[src/rtl/gray_binary_seq.sv]
// Handshaked Gray-to-binary converter: resolves one binary bit per clock, MSB first,
// and holds the finished word on a valid/ready output until the consumer takes it.
module gray_binary_seq #(
    parameter int WIDTH = 4
) (
    input  logic             clk,
    input  logic             rst,
    input  logic             in_valid,
    output logic             in_ready,
    input  logic [WIDTH-1:0] gray_in,
    output logic             out_valid,
    input  logic             out_ready,
    output logic [WIDTH-1:0] binary_out,
    output logic             busy
);
    localparam int IDX_W = $clog2(WIDTH);
    localparam logic [IDX_W-1:0] IDX_START = IDX_W'(WIDTH - 2);

    typedef enum logic [1:0] {
        IDLE = 2'd0,
        CONV = 2'd1,
        DONE = 2'd2
    } state_t;

    state_t           state;
    state_t           state_nx;
    logic [WIDTH-1:0] g_reg;
    logic [WIDTH-1:0] acc;
    logic [WIDTH-1:0] acc_nx;
    logic [IDX_W-1:0] idx;
    logic [IDX_W-1:0] idx_p1;

    always_ff @(posedge clk) begin
        if (rst) begin
            state <= IDLE;
        end else begin
            state <= state_nx;
        end
    end

    always_comb begin
        state_nx  = state;
        in_ready  = (state == IDLE) && !rst;
        out_valid = (state == DONE);
        busy      = (state != IDLE);
        case (state)
            IDLE:    if (in_valid)    state_nx = CONV;
            CONV:    if (idx == '0)   state_nx = DONE;
            DONE:    if (out_ready)   state_nx = IDLE;
            default:                  state_nx = IDLE;
        endcase
    end

    // One XOR per cycle: the bit below the last resolved one.
    always_comb begin
        idx_p1      = idx + 1'b1;
        acc_nx      = acc;
        acc_nx[idx] = acc[idx_p1] ^ g_reg[idx];
    end

    always_ff @(posedge clk) begin
        if (rst) begin
            g_reg      <= '0;
            acc        <= '0;
            idx        <= '0;
            binary_out <= '0;
        end else if (state == IDLE && in_valid) begin
            g_reg <= gray_in;
            acc   <= {gray_in[WIDTH-1], {(WIDTH-1){1'b0}}};
            idx   <= IDX_START;
        end else if (state == CONV) begin
            acc <= acc_nx;
            idx <= idx - 1'b1;
            // Publish only the complete word so partial results never reach the port.
            if (idx == '0) begin
                binary_out <= acc_nx;
            end
        end
    end

endmodule

[config.mk]
export PLATFORM = ihp-sg13g2
export DESIGN_NAME = gray_binary_seq
export DESIGN_NICKNAME = d
export VERILOG_FILES = /design/src/rtl/gray_binary_seq.sv
export SDC_FILE = /design/constraint.sdc
export NUM_CORES = 1
export LEC_CHECK = 0
export ABC_AREA = 1
export BUFFER_PORTS_ARGS = -buffer_cell sg13g2_buf_2
export CAP_MARGIN = 0
export CORE_MARGIN = 35
export CORE_UTILIZATION = 25
export CTS_CLUSTER_DIAMETER = 80
export DETAILED_ROUTE_END_ITERATION = 6
export GPL_ROUTABILITY_DRIVEN = 1
export SETUP_SLACK_MARGIN = 0.02
export SKIP_LAST_GASP = 1
export SLEW_MARGIN = 5
export SYNTH_ARGS = -nofsm -noshare
export SYNTH_HDL_FRONTEND = slang
export SYNTH_SLANG_ARGS = --single-unit
[constraint.sdc]
create_clock -name clk -period 3.1 [get_ports clk]
set_clock_uncertainty 0.15 [all_clocks]
set_input_delay 0.31 -clock clk [delete_from_list [all_inputs] [get_ports clk]]
set_output_delay 0.31 -clock clk [all_outputs]
set_load 0.1 [all_outputs]
# Yosys cells after proc, flatten, opt, wreduce, memory -nomap -nowiden
# Cells that the tools add are included.
[word_totals]
reg_bits = 16
input_bits = 8
output_inout_bits = 7
elab_cells = 45
[op_classes]
n_addsub = 2
n_lt_le_gt_ge = 3
n_eq_ne = 5
n_mux = 15
n_bitwise = 2
reduce_logical = 11
[ops]
columns = ["op", "count"]
rows = [
  ["2-to-1 mux 2 bit", 5],
  ["2-to-1 mux 4 bit", 2],
  ["less-than comparator 2 x 3 -> 1 bit, second input constant", 2],
  ["case mux 2 bit (3 select lines)", 1],
  ["AND reduction 3 bit", 2],
  ["binary-select mux 1 bit (select 2 bit)", 2],
  ["bitwise mux 4 bit", 1],
  ["zero test 2 bit", 2],
  ["inequality test 2 x 1 -> 1 bit, second input constant", 2],
  ["nonzero test 2 bit", 2],
  ["logical AND 1 bit", 3],
  ["2-to-1 mux 1 bit", 3],
  ["adder 2 x 1 -> 2 bit, second input constant", 1],
  ["demux 1 bit (select 2 bit)", 1],
  ["== test 2 x 1 -> 1 bit, second input constant", 1],
  ["== test 2 bit, second input constant", 1],
  [">= comparator 2 x 1 -> 1 bit, second input constant", 1],
  ["inequality test 2 bit, second input constant", 1],
  ["OR reduction 2 bit", 1],
  ["subtractor 2 x 1 -> 2 bit, second input constant", 1],
  ["zero test 1 bit", 1],
  ["inverter 1 bit", 1],
  ["XOR 1 bit", 1],
]

# Logic depth before layout (Yosys ltp)
# Gate-level depths: netlist (run 1).
[depth]
ltp_word = 7
ltp_mapped = 10
depth_no_buf = 9

# Worst setup path before layout (run 1)
# No wires, ideal clock.
[synth_timing]
path_type = "register to output"
from = "register state[0]"
to = "output port in_ready"
t_arrival_ps = 1305
required_time_ps = 2640
path_slack_ps = 1335
stages_incl_launch_ff = 4
path_buffers = 0
path_cell_list = "dfrbpq_1 > nor2_1 > inv_1 > nor2_1"
[synth_between]
elab_chain_cells = 2
[synth_lines]
columns = ["item", "line_no", "rtl"]
rows = [
  ["start: declaration", "25", "state_t state;"],
  ["start signal: assignment", "37", "state <= state_nx;"],
  ["zero test 2 bit", "43", "in_ready = (state == IDLE) && !rst;"],
  ["logical AND 1 bit", "43", ""],
  ["end: declaration", "9", "output logic in_ready,"],
]
# Every way passes these cells.

# Worst setup path in the final report (run 1)
# Ends and elaborated chain as after synthesis.

==> flow_metrics.py, run 1 <==
metrics = {
    "timing": {
        "tightest_slew_ps": 220,
        "relSlewSlack": 0.912,
        "finalMaxSlewViolations": 0,
        "setup_slack_ps": 1810,
        "rsz0062_at_grt": "no",
        "period_needed_ps": 1290,
        "fmax_mhz": 774,
        "drv_fanout": 0,
        "hold_slack_ps": 141,
        "fin_tns_setup_ps": 0,
        "final_hold_viol_count": 0,
        "post-route-period-util": 0.417,
        "setup_viol": 0,
    },
    "floorplan": {
        "core-area_um2": 6630,
        "die_h_um": 154,
        "die_x_um": 154,
        "pin_count": 15,
        "taps": 0,
        "dieArea_um2": 23600,
        "num_rows": 21,
        "start_util": 0.264,
    },
    "final_layout": {
        "n_antenna_cell": 0,
        "drive_gt1_frac": 0.248,
        "final_cell_mix": "16 x inv_1, 16 x a21oi_1, 16 x dfrbpq_1, 16 x tiehi, 15 x nand2_1",
        "nets": 163,
        "syn_to_final_growth_pct": 12.8,
    },
    "synthesis": {
        "synthDominantCellAreaShare": 0.447,
        "yosys_warnings": 1,
        "synthTopCellsByArea": "dfrbpq_1 45%, a21oi_1 8.3%, nand2_1 6.2%",
        "synth_cell_types": 18,
        "netlist_area_um2": 1750,
        "yosysSeqAreaShare": 0.447,
        "avgSynthCellArea_um2": 14.7,
        "ys_seq_elements": 16,
        "yosysTopAreaCell": "dfrbpq_1",
        "netlist_instances": 119,
    },
    "setup_path": {
        "worstPathMaxFanout": 3,
        "r2r_end": "acc[0]",
        "crit_required_ps": 2640,
        "worstRegToRegCells": 10,
        "cp.arrival_ps": 830,
        "critPathKind": "reg2out",
        "critPathLaunch": "state[0]",
        "crit_end": "in_ready",
        "cp-end-kind": "primary output",
        "r2r_start": "idx[1]",
        "startpoint_type": "flip-flop",
        "rrSetupSlack_ps": 1820,
    },
    "clock_network": {
        "clockRootBuffer": "buf_4",
        "cts_tree": "built",
        "max-clock-path-buffers": 2,
        "cts-hold-fix-buffers": 0,
        "worstSkewPairLatency_ps": 180,
        "clock_sinks": 16,
        "cts_buffers": 5,
        "clkTransAtPathRegs_ps": 40,
        "cts_setup_buffers": 0,
        "htreeDepth": 2,
        "cts_resized": 0,
    },
    "pwr": {
        "ir_drop_v": 0.00356,
        "power_per_cell_area_nw_per_um2": 261,
        "p_leak_uw": 0.295,
    },
    "grt": {
        "grt_pass1_vias": 841,
        "grt_pass1_wl_mm": 5.00,
        "grt_usage": 0.0188,
        "grt_max_degree": 9,
        "antenna_found_initial": 0,
        "grt_overflow": 0,
    },
    "min_path": {
        "hold_path_class": "reg2reg",
    },
    "routing": {
        "viasPerCell": 5.01,
        "vias": 766,
        "routed_wl_mm": 3.09,
        "post-route-drc-count": 0,
        "ant_nets": 0,
        "drt_iter0_drc": 45,
        "wl_per_cell_um": 20.2,
        "drt_first_pass_iters": 2,
    },
    "job": {
        "maxCapViolations": 0,
    },
    "place": {
        "routabilityCongestion": 0.490,
        "portBuffers": 14,
        "dp_hpwl_mm": 2.51,
        "dp_slack_ps": 1810,
    },
    "outcome": {
        "status": "finished, final reports clean",
    },
}
[routing by layer]
layer   up-vias  wire length (um)  track usage
Metal4        0                25            0
Metal1      446                 -            -
Metal5        -                 0            0
Metal3        2              1350       0.0327
Metal2      318              1710       0.0434
[critical path: stages, from the launching register on]
cell,delay (ps)
dfrbpq_1,200
nor2_1,110
inv_1,60
nor2_1,60
buf_2,220
[through the flow]
stage / instance area [um2] / cells / total power, uW / util
final: 1980 / 153 / 517 / 0.298
after global routing: 1980 / 153 / 539 / 0.298
after CTS: 1980 / 153 / 522 / 0.298
after detailed placement: 1910 / 148 / 413 / 0.287
after global placement: 1910 / 148 / 413 / 0.287
after floorplan: 1860 / 134 / 400 / -
[worst min path at each step]
stage               slack, ps     start  cells after the start        to
finish                    140  g_reg[2]                      2  g_reg[2]
global route              140       rst                      2  state[1]
CTS                       140       rst                      2    acc[3]
detailed placement        140  g_reg[2]                      2  g_reg[2]
global placement          140  g_reg[2]                      2  g_reg[2]
floorplan                 120  g_reg[1]                      2  g_reg[1]
[final cells by class]
class / count / area (um2)
Clock buffer: 5 / 72.6
Fill cell: 462 / 4650
Inverter: 18 / 123
Multi-Input combinational cell: 81 / 733
Sequential cell: 16 / 784
Tie cell: 16 / 116
Timing Repair Buffer: 17 / 149
[power by group]
part	internal, uW	switching [uW]	total [uW]
Sequential	302	8.58	310
Combinational	26.8	72.1	98.9
Clock	59.0	48.3	108
[cell usage after synthesis (all sizes together)]
library cell  number
inv               18
nor2              15
xnor2              1
buf                3
nand3              6
nand2             24
a22oi              1
a21oi             16
o21ai             12
nor2b              3
dfrbpq            16
nand2b             2
tiehi              1
nor3               1
[logic make-up (layout without fill, tap and decap cells)]
| logic type | count (synthesis) | after routing | share of synthesized area |
|---|---|---|---|
| DFF | 16 | 16 | 0.447 |
| AOI/OAI and AO/OA | 29 | 29 | 0.151 |
| buffers and inverters | 21 | 40 | 0.130 |
| other | 1 | 16 | 0.00414 |
| xor gates and xnor gates | 1 | 1 | 0.00828 |
| and+or+nand+nor | 51 | 51 | 0.259 |
No activity file was read; power rests on OpenSTA's default activity.
==> inputs of run 2 (changes only) <==
ABC_AREA = 0   (was 1)
clock period = 1.3 ns   (was 3.1 ns; I/O delays follow)
==> flow_metrics.py, run 2 <==
metrics = {
    "routing": {
        "viasPerCell": 5.33,
        "wl_per_cell_um": 21.5,
        "vias": 650,
        "drt-metal2-wl_mm": 1.22,
        "drt_iter0_drc": 7,
        "dr_wl_metal4_um": 7,
        "post-route-drc-count": 0,
        "drt_first_pass_iters": 3,
        "routed_wl_mm": 2.63,
        "wl_metal3_mm": 1.41,
        "ant_nets": 0,
    },
    "pwr": {
        "p_leak_uw": 0.227,
        "p_clk_frac": 0.216,
        "p_switching_uw": 250,
        "swShare": 0.215,
        "combPwrFrac": 0.156,
        "internal_power_uw": 912,
        "power.total_uw": 1160,
        "power_per_cell_area_nw_per_um2": 638,
        "pwr-share-seq": 0.628,
        "ir_drop_v": 0.00311,
    },
    "grt": {
        "grt_overflow": 0,
        "grt_pass1_wl_mm": 4.07,
        "grt_usage": 0.0176,
        "grt_pass1_vias": 715,
        "antenna_found_initial": 0,
        "grt_max_degree": 9,
    },
    "clock_network": {
        "cts_buffers": 5,
        "clkTransAtPathRegs_ps": 30,
        "htreeDepth": 2,
        "worstSkewPairLatency_ps": 180,
        "max-clock-path-buffers": 2,
        "clockRootBuffer": "buf_4",
        "cts_resized": 0,
        "cts_tree": "built",
        "clock_sinks": 16,
    },
    "synthesis": {
        "avgSynthCellArea_um2": 17.3,
        "synthTopCellsByArea": "dfrbpq_1 55%, nand2_1 7.2%, a21oi_1 7.0%",
        "synth_compound_area_frac": 0.0960,
        "ys_seq_elements": 16,
        "yosys.area_share.simple": 0.230,
        "yosysTopAreaCell": "dfrbpq_1",
        "netlist_area_um2": 1420,
        "yosysSeqAreaShare": 0.553,
        "synthXorXnorAreaFrac": 0.0512,
        "synthDominantCellAreaShare": 0.553,
        "yosysMostFrequentCell": "dfrbpq_1",
        "synth_comb_area_leader": "simple AND/OR/NAND/NOR gates",
        "yosys-top-cells-count": "16 x dfrbpq_1, 14 x nand2_1, 11 x a21oi_1",
        "netlist_instances": 82,
        "synth_cell_types": 21,
        "synth-main-ff-cell": "dfrbpq_1",
        "synth_mux_area_frac": 0.0512,
        "yosys_warnings": 1,
    },
    "floorplan": {
        "die_h_um": 145,
        "dieArea_um2": 21100,
        "die_x_um": 145,
        "num_rows": 19,
        "start_util": 0.263,
        "pin_count": 15,
        "taps": 0,
        "core-area_um2": 5380,
    },
    "setup_path": {
        "cpMaxStageDelayCell": "dfrbpq_1",
        "path_delay_family": "buffers and inverters",
        "crit_chain": "nor2_1, inv_1, nor2_2, buf_2",
        "startpoint_type": "flip-flop",
        "cp-end-kind": "primary output",
        "cp.arrival_ps": 910,
        "slowest_delay_ps": 240,
        "crit_required_ps": 1020,
        "worstPathMaxFanout": 7,
        "critPathKind": "reg2out",
        "critPathBufInv": 2,
    },
    "place": {
        "dp_slack_ps": 219,
        "routabilityCongestion": 0.494,
        "dp_hpwl_mm": 2.13,
        "placed_area_um2": 1670,
        "portBuffers": 14,
    },
    "timing": {
        "relSlewSlack": 0.913,
        "final_hold_viol_count": 0,
        "post-route-period-util": 0.919,
        "setup_viol": 0,
        "setup_slack_ps": 105,
        "tightest_slew_ps": 219,
        "rsz0062_at_grt": "no",
        "drv_fanout": 0,
        "finalMaxSlewViolations": 0,
        "fmax_mhz": 837,
        "period_needed_ps": 1190,
    },
    "final_layout": {
        "n_antenna_cell": 0,
        "drive_gt1_frac": 0.189,
        "fin_util": 0.339,
        "final_cell_mix": "16 x dfrbpq_1, 16 x tiehi, 14 x nand2_1, 14 x buf_2, 11 x a21oi_1",
        "post-route-cell-area_um2": 1820,
        "syn_to_final_growth_pct": 28.6,
        "nets": 132,
    },
    "job": {
        "maxCapViolations": 0,
    },
    "min_path": {
        "hold_path_class": "in2reg",
    },
    "outcome": {
        "status": "finished, final reports clean",
    },
}
-- run 2: changes by cell type after synthesis, sizes merged, moves of 3 or more --
cell / before / now
nand2: 24 / 14
xor2: 0 / 4
and2: 0 / 3
a21oi: 16 / 11
mux2: 0 / 4
nor2: 15 / 7
o21ai: 12 / 0
inv: 18 / 2
-- run 2: worst min-delay path: stages --
cell and delay (ps):
buf_2 50, nand2b_1 60, a21oi_1 60
-- run 2: cells by family (layout without fill, tap and decap cells) --
logic type      after synthesis  in the layout
compound gates               14             14
xor+xnor                      5              5
buf+inv                       3             28
flops                        16             16
mux                           4              4
other cells                   1             16
simple gates                 39             39
-- run 2: area by class of cell --
cell class	instances	area, um2
tie cells	16	116
repair buffers	21	223
fillers	371	3560
flip-flops and latches	16	784
inverters	2	10.9
clock buffers	5	72.6
multi-input cells	62	615
-- run 2: final timing paths --
path	slack (ps)	from	depth (start not counted)	end
hold / removal	10	out_ready	3	state[1]
setup / recovery	110	state[1]	4	in_ready
setup reg to reg	200	state[0]	4	binary_out[0]
hold reg to reg	140	binary_out[0]	2	binary_out[0]
-- run 2: power groups by stage --
stage               combinational, uW  sequential, uW  clock, uW
CTS                               182             730        259
finish                            181             730        252
global route                      194             733        282
global placement                  171             736          0
floorplan                         121             745          0
detailed placement                173             737          0
-- run 2: layer usage --
layer / GRT usage / vias up / share of wire
Metal5: 0 / - / 0
Metal4: 0 / 0 / 0.0027
Metal3: 0.0360 / 4 / 0.53
Metal2: 0.0341 / 287 / 0.46
Metal1: - / 359 / -
-- run 2: stage by stage --
stage / hold slack [ps] / TNS, ps / cells
final: 12.7 / 0 / 122
after detailed placement: 133 / 0 / 112
after CTS: 7.44 / 0 / 122
after floorplan: 35.8 / -45.1 / 97
after global routing: 2.77 / 0 / 122
after global placement: 137 / 0 / 112
-- run 2: what timing repair did --
item / 4_1_cts / 5_1_grt
setup buffers: 0 / 0
hold buffers: 5 / 0
hold endpoints to repair: 4 / 0
==> inputs of run 3 (changes only) <==
ABC_AREA = 1   (was 0)
==> flow_metrics.py, run 3 (synthesis results as in run 1) <==
metrics = {
    "outcome": {
        "status": "finished, final reports clean",
    },
    "min_path": {
        "holdPathStages": 3,
        "min_from": "in_valid",
        "hold_path_class": "in2reg",
        "holdPathEnd": "g_reg[1]",
    },
    "clock_network": {
        "cts_buffers": 5,
        "clkTransAtPathRegs_ps": 30,
        "cts_tree": "built",
        "max-clock-path-buffers": 2,
        "worstSkewPairLatency_ps": 190,
        "cts_setup_buffers": 0,
        "clock_sinks": 16,
        "clockRootBuffer": "buf_4",
        "htreeDepth": 2,
    },
    "final_layout": {
        "stdcell_count": 161,
        "nets": 171,
        "n_antenna_cell": 0,
        "syn_to_final_growth_pct": 20.2,
        "drive_gt1_frac": 0.261,
        "post-route-cell-area_um2": 2110,
        "multiInputGateArea_um2": 740,
        "final_cell_mix": "16 x inv_1, 16 x a21oi_1, 16 x tiehi, 15 x nand2_1, 15 x dfrbpq_1",
        "fill_cells": 461,
        "regArea_um2": 786,
    },
    "grt": {
        "grt_usage": 0.0194,
        "grt_pass1_wl_mm": 4.80,
        "grt_pass1_vias": 852,
        "antenna_found_initial": 0,
        "grt_max_degree": 9,
        "grt_overflow": 0,
    },
    "floorplan": {
        "die_x_um": 154,
        "die_h_um": 154,
        "start_util": 0.264,
        "core-area_um2": 6630,
        "pin_count": 15,
        "dieArea_um2": 23600,
        "taps": 0,
        "num_rows": 21,
    },
    "timing": {
        "period_needed_ps": 1160,
        "final_hold_viol_count": 0,
        "rsz0062_at_grt": "no",
        "drv_fanout": 0,
        "setup_viol": 0,
        "setup_slack_ps": 139,
        "post-route-period-util": 0.893,
        "finalMaxSlewViolations": 0,
        "fmax_mhz": 861,
        "relSlewSlack": 0.910,
        "tightest_slew_ps": 225,
        "fin_tns_setup_ps": 0,
    },
    "setup_path": {
        "startpoint_type": "input pin",
        "cp-end-kind": "primary output",
        "r2r_start": "idx[1]",
        "crit_required_ps": 1020,
        "cp.arrival_ps": 880,
        "worstPathMaxFanout": 7,
        "rrSetupSlack_ps": 160,
        "worstRegToRegCells": 9,
        "critPathKind": "in2out",
        "r2r_end": "acc[3]",
    },
    "place": {
        "placed_area_um2": 1930,
        "dp_slack_ps": 69.9,
        "dp_hpwl_mm": 2.47,
        "dp.cells": 150,
        "portBuffers": 14,
        "routabilityCongestion": 0.477,
    },
    "pwr": {
        "combPwrFrac": 0.197,
        "pwr-share-seq": 0.594,
        "p_clk_frac": 0.208,
        "ir_drop_v": 0.00438,
        "power_per_cell_area_nw_per_um2": 594,
        "p_leak_uw": 0.289,
        "swShare": 0.251,
        "p_switching_uw": 314,
        "internal_power_uw": 938,
    },
    "job": {
        "maxCapViolations": 0,
    },
    "routing": {
        "viasPerCell": 5.07,
        "routed_wl_mm": 3.12,
        "post-route-drc-count": 0,
        "vias": 816,
        "wl_per_cell_um": 19.4,
        "drt_first_pass_iters": 4,
        "ant_nets": 0,
        "drt_iter0_drc": 39,
    },
}
==> run 3: cell count changes in the layout (fill, tap and decap cells not counted), moves of 2 or more <==
cell     previous run  this run
buf_1               2         4
nor3_1              3         1
and2_1              3         0
o21ai_1             0        12
nand3_1             4         6
mux2_1              4         0
nor2_1              5         8
inv_1               2        16
inv_8               0         2
xor2_1              4         0
nor2_2              2         7
nand2_2             0         9
a21oi_1            11        16
nor2b_1             2         0
==> run 3: worst max path at each step <==
| stage | from | endpoint | slack, ps |
|---|---|---|---|
| 4_1_cts | idx[1] | acc[3] | 50 |
| 2_1_floorplan | state[0] | in_ready | -10 |
| 3_3_place_gp | idx[1] | acc[3] | 110 |
| 5_1_grt | state[0] | g_reg[3] | 60 |
| 6_report | rst | in_ready | 140 |
| 3_5_place_dp | idx[1] | acc[3] | 70 |
==> run 3: final cells by class <==
cell class / count / share of cell area
sequential: 16 / 0.373
multi-input combinational: 81 / 0.351
timing repair buffer: 25 / 0.127
inverter: 18 / 0.0586
tie: 16 / 0.0551
clock buffer: 5 / 0.0345
==> run 3: metrics by stage <==
stage | power [uW] | util | hold slack, ps
2_1_floorplan | 955 | - | 32.7
3_3_place_gp | 988 | 0.292 | 138
3_5_place_dp | 989 | 0.292 | 142
4_1_cts | 1260 | 0.315 | 1.15
5_1_grt | 1310 | 0.318 | 30.1
6_report | 1250 | 0.318 | 33.4
==> run 3: worst max-delay path: stages <==
cell and delay, ps:
dlygate4sd3_1 360, buf_2 110, nor2_2 60, buf_2 220
==> run 3: power by group through the flow <==
stage               logic, uW  clock network, uW  registers (uW)
global route              271                295             747
global placement          238                  0             750
finish                    247                261             744
CTS                       248                271             744
floorplan                 175                  0             780
detailed placement        238                  0             751
==> run 3: repair_timing <==
item	4_1_cts	5_1_grt
gates resized for setup	0	1
setup endpoints to repair	0	6
hold buffers	5	1
hold endpoints to repair	7	1
==> run 3: routing by layer <==
metal,part of all wire,global-route usage,up-vias,wire [um]
Metal5,0,0,-,0
Metal4,0.017,0,0,54
Metal3,0.43,0.0334,10,1340
Metal2,0.55,0.0455,347,1720
Metal1,-,-,459,-
